**src/rtl/switch_debounce_led_if.sv**
```systemverilog
`default_nettype none
// ============================================================================
// Module      : switch_debounce_led_if
// Description : Signal bundle between the raw push-switch pins and the LED
//               drivers of switch_debounce_led.
//               master : drives the raw switches, observes the LEDs
//               slave  : the debouncer; samples switches, drives LEDs
//   i_switch_1/2 : raw switch levels, asynchronous, active-high when pressed
//   o_led_1/2    : release-toggle LEDs (registered)
//   o_led_3      : debounced switch 1 AND switch 2
//   o_led_4      : debounced switch 1 OR switch 2
// Revision    : 1.0 - initial release
// ============================================================================
interface switch_debounce_led_if;
  logic i_switch_1;
  logic i_switch_2;
  logic o_led_1;
  logic o_led_2;
  logic o_led_3;
  logic o_led_4;

  modport master (
    output i_switch_1,
    output i_switch_2,
    input  o_led_1,
    input  o_led_2,
    input  o_led_3,
    input  o_led_4
  );

  modport slave (
    input  i_switch_1,
    input  i_switch_2,
    output o_led_1,
    output o_led_2,
    output o_led_3,
    output o_led_4
  );
endinterface
`default_nettype wire

```
**src/rtl/switch_debounce_led.sv**
```systemverilog
`default_nettype none
// ============================================================================
// Module      : switch_debounce_led
// Description : Two-channel switch front end. Each raw switch is passed
//               through a 2-flop synchroniser and a stability counter; a
//               level change is accepted only after DEBOUNCE_CYCLES
//               consecutive clocks of disagreement with the current stable
//               level. Debounced releases toggle o_led_1/o_led_2; the stable
//               levels are combined into AND (o_led_3) and OR (o_led_4).
//   i_clk   : system clock
//   i_rst_n : asynchronous active-low reset; release must be synchronous
//             to i_clk (supplied by the board reset synchroniser)
//   bus     : slave side of switch_debounce_led_if (switches in, LEDs out)
// Revision    : 1.0 - initial release
// ============================================================================
module switch_debounce_led #(
  parameter int DEBOUNCE_CYCLES = 250000,
  parameter int CNT_W           = $clog2(DEBOUNCE_CYCLES)
) (
  input  logic                  i_clk,
  input  logic                  i_rst_n,
  switch_debounce_led_if.slave  bus
);

  // Counter value on which the pending level change is committed.
  localparam logic [CNT_W-1:0] c_TERM_CNT = CNT_W'(DEBOUNCE_CYCLES - 1);

  logic [1:0] w_raw;
  logic [1:0] w_stable;
  logic [1:0] w_led;

  assign w_raw = {bus.i_switch_2, bus.i_switch_1};

  for (genvar c = 0; c < 2; c++) begin : g_chan
    logic             sync1_q;
    logic             sync2_q;
    logic [CNT_W-1:0] cnt_q;
    logic [CNT_W-1:0] cnt_d;
    logic             stable_q;
    logic             stable_d;
    logic             stable_prev_q;
    logic             led_q;
    logic             w_release;

    // Any disagreement run that is broken before terminal count restarts
    // from zero, so only DEBOUNCE_CYCLES uninterrupted clocks can commit.
    always_comb begin
      cnt_d    = cnt_q;
      stable_d = stable_q;
      if (sync2_q == stable_q) begin
        cnt_d = '0;
      end else if (cnt_q == c_TERM_CNT) begin
        stable_d = sync2_q;
        cnt_d    = '0;
      end else begin
        cnt_d = cnt_q + 1'b1;
      end
    end

    // One-cycle pulse on the falling edge of the stable level only.
    assign w_release = stable_prev_q & ~stable_q;

    always_ff @(posedge i_clk or negedge i_rst_n) begin
      if (!i_rst_n) begin
        sync1_q       <= 1'b0;
        sync2_q       <= 1'b0;
        cnt_q         <= '0;
        stable_q      <= 1'b0;
        stable_prev_q <= 1'b0;
        led_q         <= 1'b0;
      end else begin
        sync1_q       <= w_raw[c];
        sync2_q       <= sync1_q;
        cnt_q         <= cnt_d;
        stable_q      <= stable_d;
        stable_prev_q <= stable_q;
        if (w_release) begin
          led_q <= ~led_q;
        end
      end
    end

    assign w_stable[c] = stable_q;
    assign w_led[c]    = led_q;
  end

  assign bus.o_led_1 = w_led[0];
  assign bus.o_led_2 = w_led[1];
  // Level LEDs come only from the debounced registers, never the raw pins.
  assign bus.o_led_3 = w_stable[0] & w_stable[1];
  assign bus.o_led_4 = w_stable[0] | w_stable[1];

endmodule
`default_nettype wire

```
**src/flat_wrapper.sv**
```systemverilog
// flat-port wrapper written by rule: the top's interface ports become plain ports
module switch_debounce_led_flat 
#(
  parameter int DEBOUNCE_CYCLES = 250000,
  parameter int CNT_W           = $clog2(DEBOUNCE_CYCLES)
)
  (i_clk, i_rst_n, bus_i_switch_1, bus_i_switch_2, bus_o_led_1, bus_o_led_2, bus_o_led_3, bus_o_led_4);
  switch_debounce_led_if bus_i ();
  input  logic i_clk;
  input  logic i_rst_n;
  input wire logic [$bits(bus_i.i_switch_1)-1:0] bus_i_switch_1;
  input wire logic [$bits(bus_i.i_switch_2)-1:0] bus_i_switch_2;
  output wire logic [$bits(bus_i.o_led_1)-1:0] bus_o_led_1;
  output wire logic [$bits(bus_i.o_led_2)-1:0] bus_o_led_2;
  output wire logic [$bits(bus_i.o_led_3)-1:0] bus_o_led_3;
  output wire logic [$bits(bus_i.o_led_4)-1:0] bus_o_led_4;
  assign bus_i.i_switch_1 = bus_i_switch_1;
  assign bus_i.i_switch_2 = bus_i_switch_2;
  assign bus_o_led_1 = bus_i.o_led_1;
  assign bus_o_led_2 = bus_i.o_led_2;
  assign bus_o_led_3 = bus_i.o_led_3;
  assign bus_o_led_4 = bus_i.o_led_4;
  switch_debounce_led #(.DEBOUNCE_CYCLES(DEBOUNCE_CYCLES), .CNT_W(CNT_W)) u_core (.i_clk(i_clk), .i_rst_n(i_rst_n), .bus(bus_i));
endmodule
```
**config.mk**
```make
export PLATFORM = ihp-sg13g2
export DESIGN_NAME = switch_debounce_led_flat
export DESIGN_NICKNAME = d
export VERILOG_FILES = /design/src/rtl/switch_debounce_led_if.sv /design/src/rtl/switch_debounce_led.sv /design/src/flat_wrapper.sv
export SDC_FILE = /design/constraint.sdc
export NUM_CORES = 1
export LEC_CHECK = 0
export BUFFER_PORTS_ARGS = -buffer_cell sg13g2_buf_2
export CORE_MARGIN = 20
export CORE_UTILIZATION = 50
export CTS_BUF_LIST = sg13g2_buf_4 sg13g2_buf_8
export DETAILED_ROUTE_END_ITERATION = 16
export PLACE_DENSITY_LB_ADDON = 0.08
export SYNTH_ARGS = -nofsm -noshare
export SYNTH_HDL_FRONTEND = slang
export SYNTH_SLANG_ARGS = --single-unit
```
**constraint.sdc**
```tcl
create_clock -name i_clk -period 2.26 [get_ports i_clk]
set_input_delay 0.452 -clock i_clk [delete_from_list [all_inputs] [get_ports i_clk]]
set_output_delay 0.452 -clock i_clk [all_outputs]
set_load 0.02 [all_outputs]
```
Word-level counts from Yosys, hierarchy flattened --
Cells that the tools add are included.
Word-level totals: register bits after elaboration 46, latch bits 0, bits in writable memories 0, memory bits (read-only) 0, output and inout bits 4, memories 0
Cells by class: $add $sub $neg 2, multiply operators 0, div/mod/pow operators 0, order comparisons 0, equality and inequality tests 4, shift operators 0, mux-type cells 4, bitwise logic cells 10, reductions and logical operators 2
Operators by type and width (number):
- $mux W18 | 4
- $add A18 B1 Y18 const B | 2
- $eq A18 B18 Y1 const B | 2
- $not A1 Y1 | 6
- $reduce_and A2 Y1 | 2
- $and A1 B1 Y1 | 3
- $eq A1 B1 Y1 | 2
- $or A1 B1 Y1 | 1

Depth between registers and ports, before layout --
Gate-level depths: netlist (run 1).
depth after elaboration 3, depth in mapped cells 5, gate-level depth less buffers 4

Worst setup path before layout (run 1) --
OpenSTA, ideal clock, no wires.
path type flip-flop to flip-flop, from register u_core.g_chan[0].cnt_q[1], to register u_core.g_chan[0].cnt_q[16], data arrival time 0.879 ns, setup slack 1.252 ns, stages on the path, launching flop included 6, path buffers 1, period minus slack after synthesis 1.008 ns, path through dfrbpq_1 > nand4_1 > buf_2 > or4_1 > or3_1 > a21oi_1
On the way: cells in the longest elaborated chain, start to end 3, elaborated cells between the ends (all ways) 4, those cells by class add/sub: 1; eq/ne: 1; mux: 2
RTL lines:
- start, declared | RTL line switch_debounce_led.sv:37 | logic [CNT_W-1:0] cnt_q;
- start signal, assigned | RTL line switch_debounce_led.sv:74 | cnt_q <= cnt_d;
- $add A18 B1 Y18 or $eq A18 B18 Y1 (tied branches) | RTL line switch_debounce_led.sv:56, switch_debounce_led.sv:52
- $mux W18 * | RTL line switch_debounce_led.sv:52 | end else if (cnt_q == c_TERM_CNT) begin
- $mux W18 * | RTL line switch_debounce_led.sv:50 | if (sync2_q == stable_q) begin
- net u_core.g_chan[0].cnt_d[16] | RTL line switch_debounce_led.sv:38 | logic [CNT_W-1:0] cnt_d;
The timed path passes the listed nets; every way through them passes the cells marked *. A chain may end at the register's enable or synchronous reset.

Final worst setup path (run 1) --
from register u_core.g_chan[0].cnt_q[0], to register u_core.g_chan[0].cnt_q[17]
The elaborated chain is that of the path after synthesis.

==> summary.txt, run 1 <==
Synth
  – Synth warn: 1
  – Dominant cells by area after synthesis: dfrbpq_1, xnor2_1, nor2_1, xor2_1, nand4_1
  – Area leader, netlist: dfrbpq_1
  – Syn_nets: between 200 and 250
  – Syn Std Cell Area: roughly 3900 µm²
  – Synth Area per Inst: between 15 and 20 µm²
  – Main synth FF type: dfrbpq_1
  – Register area share after synthesis: 0.584
  – Distinct cells, synth: 25
  – Top-count cell post-synth: dfrbpq_1
  – Synth top area share: 0.584
  – Cells after Synth: approximately 210
  – Yosys reg bits: between 40 and 50
  – Synth top cells by count: dfrbpq_1, nor2_1, xnor2_1

Hold path
  – Hold Crit Start: u_core.g_chan[1].sync1_q
  – Min-delay worst type: reg2reg
  – WHS Endpoint: u_core.g_chan[1].sync2_q
  – Worst hold stages: 0

CTS
  – CTS max path bufs: 2
  – Post-CTS setup buffers: 0
  – Num Clock Sinks: 46
  – CTS tree: done
  – Clock Pin Slew Worst Setup and Hold Paths: approximately 0.040 ns
  – Later-pin clock latency in the skew report: roughly 0.22 ns
  – Clock Root Buffer: buf_4
  – Hold-fix buffers at CTS: 0
  – Post-cts resize count: 0
  – # H-tree levels: 3
  – Clock buffer count from CTS: 9

Pwr
  – Tot Pwr: 1470 µW
  – Switching share of power: 0.136
  – Max IR drop VDD: 2280 µV
  – Switching power: 200 µW
  – Sequential fraction of design power: 0.761
  – Pwr/cell area: approximately 360 nW/µm²
  – Clock share of power: 0.219
  – Internal: roughly 1300 µW
  – Logic pwr share: 0.020
  – Leak: 0.213 µW

Die
  – Die Height: about 130 µm
  – Initial Util: 0.531
  – Die area: roughly 16,000 µm²
  – Well Taps: 0
  – IO Pins: 8
  – Die X: around 130 µm
  – Std-Cell Rows: 22
  – Core area: 7260 µm²

Global route
  – Pin count of the biggest net entering global routing: 9
  – First-pass GRT wire length: ~8.8 mm
  – Total global routing overflow: 0
  – Antenna violations before repair: 0
  – Global router's overall resource usage: 0.0482
  – Vias in the first global route: ~1,500

Worst setup path
  – R2r endpoint: u_core.g_chan[0].cnt_q[17]
  – Worst EP arrival: approximately 1.4 ns
  – R2r startpoint: u_core.g_chan[0].cnt_q[0]
  – CP Launch Type: flip-flop
  – Origin of the worst setup path: u_core.g_chan[0].cnt_q[0]
  – CP endpoint kind: flip-flop
  – Setup CP Type: reg2reg
  – CP max FO: 8
  – R2r setup slk: roughly 0.96 ns
  – R2r worst-path depth: 4
  – Crit path required time: about 2.4 ns

STA
  – Max-fanout violation count: 0
  – RSZ-0062 raised after global routing: false
  – Final period util: 0.576
  – Slew headroom: 0.848
  – Total negative setup slack: 0 ns
  – Final Setup Violations: 0
  – Worst slew pin tran: around 0.38 ns
  – Max Slew Vio Count: 0
  – Fmax: 769 MHz
  – Minimum clock period: 1.30 ns
  – Layout Skew: between 0.006 and 0.007 ns
  – Final hold viol count: 0

Drt
  – Vias: 1,480
  – Metal2 wire length: ~2.7 mm
  – First-pass detailed-route iteration total: 4
  – ANT nets after route: 0
  – Metal3 WL: roughly 2.5 mm
  – Metal4 wire len: approximately 41 µm
  – Detailed Route Iter0 Violations: 61
  – DRC: 0
  – Routed WL: between 5 and 6 mm
  – Vias per cell: roughly 6.5
  – Drt wl/cell: ~23 µm

Place
  – HPWL reported at the end of detailed placement: slightly below 4 mm
  – GPL Wtd Cong: between 0.4 and 0.5
  – Port Buffer Count: 7

Outcome
  – Status: completed

Run
  – Total of max-cap violations: 0

Layout
  – Layout area overhead: 6.02%
  – Layout Nets: approximately 230
  – N_diodes: 0
  – Share of cells above drive strength 1: 0.0749
  – Final Util: 0.563
[cell families after synthesis]
logic type	Yosys count	synth area share
compound gates	20	0.0470
xor+xnor	28	0.105
simple gates	95	0.229
mux	3	0.0141
buf+inv	13	0.0207
flops	46	0.584
[cell usage in the layout, fill, tap and decap left out]
master | netlist | layout
or4_1 | 3 | 3
nand4_1 | 11 | 11
nand2b_1 | 2 | 2
nand3b_1 | 2 | 2
buf_2 | 1 | 7
xnor2_1 | 18 | 18
and4_1 | 1 | 1
and4_2 | 1 | 1
nor2b_1 | 2 | 2
o21ai_1 | 11 | 11
xor2_1 | 10 | 10
or3_1 | 7 | 7
nand2_1 | 10 | 10
a21oi_1 | 9 | 9
and2_1 | 4 | 4
mux2_1 | 3 | 3
dfrbpq_1 | 46 | 46
or2_1 | 1 | 1
nor4_1 | 7 | 7
and3_1 | 1 | 1
buf_4 | 0 | 9
nor2_1 | 31 | 31
nor3_1 | 3 | 3
inv_1 | 9 | 11
nand3_1 | 9 | 9
buf_1 | 3 | 8
[cell type report]
class | instances | area, µm²
multi-input combinational | 146 | 1530
clock inverter | 2 | 10.9
fill | 388 | 3170
inverter | 9 | 49.0
timing repair buffer | 15 | 122
clock buffer | 9 | 131
sequential | 46 | 2250
[through the flow]
step                      setup WS [ns]  std cells  instance area, µm²  hold WS (ns)
after global placement             1.03        216                3950         0.186
after global routing              0.831        227                4090         0.200
after floorplan                    1.25        205                3860         0.184
final                             0.959        227                4090         0.196
after detailed placement          0.976        216                3950         0.184
after CTS                         0.946        227                4090         0.197
[power groups by stage]
stage | registers (µW) | clock network (µW) | logic [µW]
CTS | 1120 | 332 | 30.4
global route | 1120 | 361 | 32.8
detailed placement | 1130 | 0 | 30.1
finish | 1120 | 321 | 29.5
floorplan | 1130 | 0 | 12.1
global placement | 1130 | 0 | 28.9
[sequential cells by signal, indices dropped and copies added (netlist names)]
signal                       flops
u_core.g_chan.sync1_q            2
u_core.g_chan.stable_q           2
u_core.g_chan.stable_prev_q      2
u_core.g_chan.sync2_q            2
u_core.bus.o_led_1               1
u_core.g_chan.cnt_q             36
u_core.bus.o_led_2               1
[critical path: stages, from the launching register on]
cell,delay (ns)
dfrbpq_1,0.24
nand4_1,0.35
or4_1,0.35
or3_1,0.16
a21oi_1,0.07
[layer usage]
layer   global-route usage  vias to the layer above  part of all wire
Metal5                   0                        -                 0
Metal4                   0                        0            0.0077
Metal3              0.0808                       16              0.48
Metal2               0.116                      672              0.52
Metal1                   -                      792                 -
[how the worst max path moves through the flow]
| stage | end | slack (ns) | cells after the start |
|---|---|---|---|
| floorplan | u_core.g_chan[0].cnt_q[16] | 1.25 | 5 |
| global placement | u_core.g_chan[0].cnt_q[17] | 1.03 | 4 |
| detailed placement | u_core.g_chan[0].cnt_q[17] | 0.98 | 4 |
| CTS | u_core.g_chan[0].cnt_q[16] | 0.95 | 4 |
| global route | u_core.g_chan[1].cnt_q[15] | 0.83 | 4 |
| finish | u_core.g_chan[0].cnt_q[17] | 0.96 | 4 |
Note: power is estimated with default switching activity, not from simulation.
==> run 2, diff against run 1 <==
==> constraint.sdc (replaced) <==
create_clock -name i_clk -period 1.05 [get_ports i_clk]
set_input_delay 0.21 -clock i_clk [delete_from_list [all_inputs] [get_ports i_clk]]
set_output_delay 0.21 -clock i_clk [all_outputs]
set_load 0.02 [all_outputs]
==> summary.txt, run 2 (same netlist as run 1, synthesis figures left out) <==
CTS
  – Later-pin clock latency in the skew report: 0.23 ns (was 0.22 ns)
  – Num Clock Sinks: 46 (unchanged)
  – # H-tree levels: 3 (unchanged)
  – CTS tree: done (unchanged)
  – Hold-fix buffers at CTS: 0 (unchanged)
  – Clock Root Buffer: buf_4 (unchanged)
  – Clock buffer count from CTS: 9 (unchanged)
  – CTS max path bufs: 2 (unchanged)
  – Clock Pin Slew Worst Setup and Hold Paths: 0.04 ns (about the same)

Global route
  – First-pass GRT wire length: 9.53 mm (was 8.77 mm)
  – Pin count of the biggest net entering global routing: 9 (unchanged)
  – Global router's overall resource usage: 0.0523 (was 0.0482)
  – Total global routing overflow: 0 (unchanged)
  – Antenna violations before repair: 0 (unchanged)
  – Vias in the first global route: 1,693 (was 1,480)

Worst setup path
  – CP max FO: 4 (was 8)
  – Slowest stage delay, CP: 0.24 ns (was 0.35 ns)
  – Crit-path slowest cell: or4_1 (was nand4_1)
  – Crit path required time: 1.16 ns (was 2.35 ns)
  – CP Launch Type: flip-flop (unchanged)
  – Bufs and invs on worst path: 2 (was 0)
  – Setup CP Type: reg2reg (unchanged)
  – Worst EP arrival: 1.20 ns (was 1.39 ns)
  – Origin of the worst setup path: u_core.g_chan[1].cnt_q[0] (was u_core.g_chan[0].cnt_q[0])
  – Family with the most delay on the worst path: simple AND/OR/NAND/NOR gates (unchanged)
  – CP endpoint kind: flip-flop (unchanged)
  – Crit path cell chain: nand4_1, buf_2, buf_1, or4_1, or3_1, a21oi_1 (was nand4_1, or4_1, or3_1, a21oi_1)
  – R2r startpoint: u_core.g_chan[1].cnt_q[0] (was u_core.g_chan[0].cnt_q[0])

Layout
  – Share of cells above drive strength 1: 0.207 (was 0.0749)
  – Fillers: 359 (was 388)
  – FF/Latch Area: 2280 µm² (was 2250 µm²)
  – Number of flip-flops in the largest register: 36 (unchanged)
  – N_diodes: 0 (unchanged)
  – Layout Nets: 274 (was 231)
  – Commonest non-fill, non-tap cells in the layout: buf_1, dfrbpq_1, nor2_1 (was dfrbpq_1, nor2_1, xnor2_1)
  – Commonest non-fill, non-tap cell in the layout: buf_1 (was dfrbpq_1)
  – Top reg by flops: u_core.g_chan.cnt_q (unchanged)
  – Layout area overhead: 19.0% (was 6.02%)
  – Area of the multi-input gates: 1630 µm² (was 1530 µm²)
  – Fin area: 4590 µm² (was 4090 µm²)

Pwr
  – Tot Pwr: 3170 µW (was 1470 µW)
  – Switching power: 428 µW (was 200 µW)
  – Logic pwr share: 0.028 (was 0.020)
  – Pwr/cell area: 691 nW/µm² (was 358 nW/µm²)
  – Internal: 2750 µW (was 1270 µW)
  – Sequential fraction of design power: 0.756 (was 0.761)
  – Max IR drop VDD: 5690 µV (was 2280 µV)
  – Leak: 0.191 µW (was 0.213 µW)
  – Switching share of power: 0.135 (was 0.136)
  – Clock share of power: 0.215 (was 0.219)

STA
  – Max-fanout violation count: 0 (unchanged)
  – Final WS setup: -0.0397 ns (was 0.959 ns)
  – RSZ-0062 raised after global routing: true (was false)
  – Slew headroom: 0.895 (was 0.848)
  – Max Slew Vio Count: 0 (unchanged)
  – Worst slew pin tran: 0.264 ns (was 0.382 ns)
  – WHS: 0.0655 ns (was 0.196 ns)
  – Final Setup Violations: 4 (was 0)
  – Final hold viol count: 0 (unchanged)
  – Minimum clock period: 1.09 ns (was 1.30 ns)
  – Fmax: 918 MHz (was 769 MHz)
  – Layout Skew: 0.00389 ns (was 0.00646 ns)
  – Final period util: 1.04 (was 0.576)

Outcome
  – Status: finished, violations left (was completed)
  – Failing checks: negative setup slack

Drt
  – Metal2 wire length: 3.14 mm (was 2.75 mm)
  – Vias: 1,690 (was 1,480)
  – First-pass detailed-route iteration total: 4 (unchanged)
  – Metal3 WL: 2.69 mm (was 2.54 mm)
  – ANT nets after route: 0 (unchanged)
  – Vias per cell: 6.26 (was 6.52)
  – Routed WL: 5.99 mm (was 5.33 mm)
  – Detailed Route Iter0 Violations: 47 (was 61)
  – DRC: 0 (unchanged)
  – Metal4 wire len: 157 µm (was 41 µm)
  – Drt wl/cell: 22.2 µm (was 23.5 µm)

Place
  – Pre-CTS setup slack: -0.00453 ns (was 0.976 ns)
  – Placed Area: 4230 µm² (was 3950 µm²)
  – HPWL reported at the end of detailed placement: 4.25 mm (was 3.93 mm)
  – Port Buffer Count: 7 (unchanged)
  – GPL Wtd Cong: 0.464 (about the same)

Die
  – Std-Cell Rows: 22 (unchanged)
  – Die Height: 128 µm (unchanged)
  – Initial Util: 0.531 (unchanged)
  – Well Taps: 0 (unchanged)
  – Die area: 16,400 µm² (unchanged)
  – IO Pins: 8 (unchanged)
  – Die X: 128 µm (unchanged)
  – Core area: 7260 µm² (unchanged)

Run
  – Total of max-cap violations: 0 (unchanged)

Hold path
  – Min-delay worst type: in2reg (was reg2reg)
  – Hold Crit Start: bus_i_switch_2 (was u_core.g_chan[1].sync1_q)
run 2: area by class of cell:
class	instances	area share
clock buffer	9	0.0284
clock inverter	2	0.00237
inverter	9	0.0107
multi-input combinational	146	0.355
sequential	46	0.495
timing repair buffer	58	0.109
run 2: per-stage QoR:
stage | TNS, ns | instances | util
after floorplan | 0 | 205 | -
after global placement | 0 | 250 | 0.583
after detailed placement | -0.00453 | 250 | 0.583
after CTS | 0 | 264 | 0.608
after global routing | -0.984 | 270 | 0.632
final | -0.0486 | 270 | 0.632
run 2: timing repair:
item | CTS | global route
setup buffers | 3 | 6
hold endpoints to repair | 0 | 0
pin swaps | 4 | 20
setup endpoints to repair | 5 | 21
gates resized for setup | 2 | 29
run 2: routing by layer:
metal / vias up / track usage / part of all wire
Metal1: 873 / - / -
Metal2: 783 / 0.128 / 0.52
Metal3: 34 / 0.0841 / 0.45
Metal4: 0 / 0.00204 / 0.026
Metal5: - / 0 / 0
run 2: path summary, 6_finish.rpt:
check | cells past startpoint | slack (ns) | to
min in group asynchronous | 1 | 0.24 | u_core.g_chan[1].cnt_q[11]
worst min-delay path | 1 | 0.07 | u_core.g_chan[1].sync1_q
worst max register to register | 6 | -0.04 | u_core.g_chan[1].cnt_q[16]
worst min register to register | 0 | 0.20 | u_core.g_chan[1].sync2_q
max in group asynchronous | 3 | 0.52 | u_core.g_chan[0].cnt_q[17]
worst max-delay path | 6 | -0.04 | u_core.g_chan[1].cnt_q[16]
run 2: power groups by stage:
stage / Clock, µW / Combinational, µW / Sequential [µW]
2_1_floorplan: 0 / 26.0 / 2430
3_3_place_gp: 0 / 85.7 / 2420
3_5_place_dp: 0 / 88.5 / 2420
4_1_cts: 706 / 88.9 / 2390
5_1_grt: 770 / 100 / 2400
6_report: 684 / 89.7 / 2400
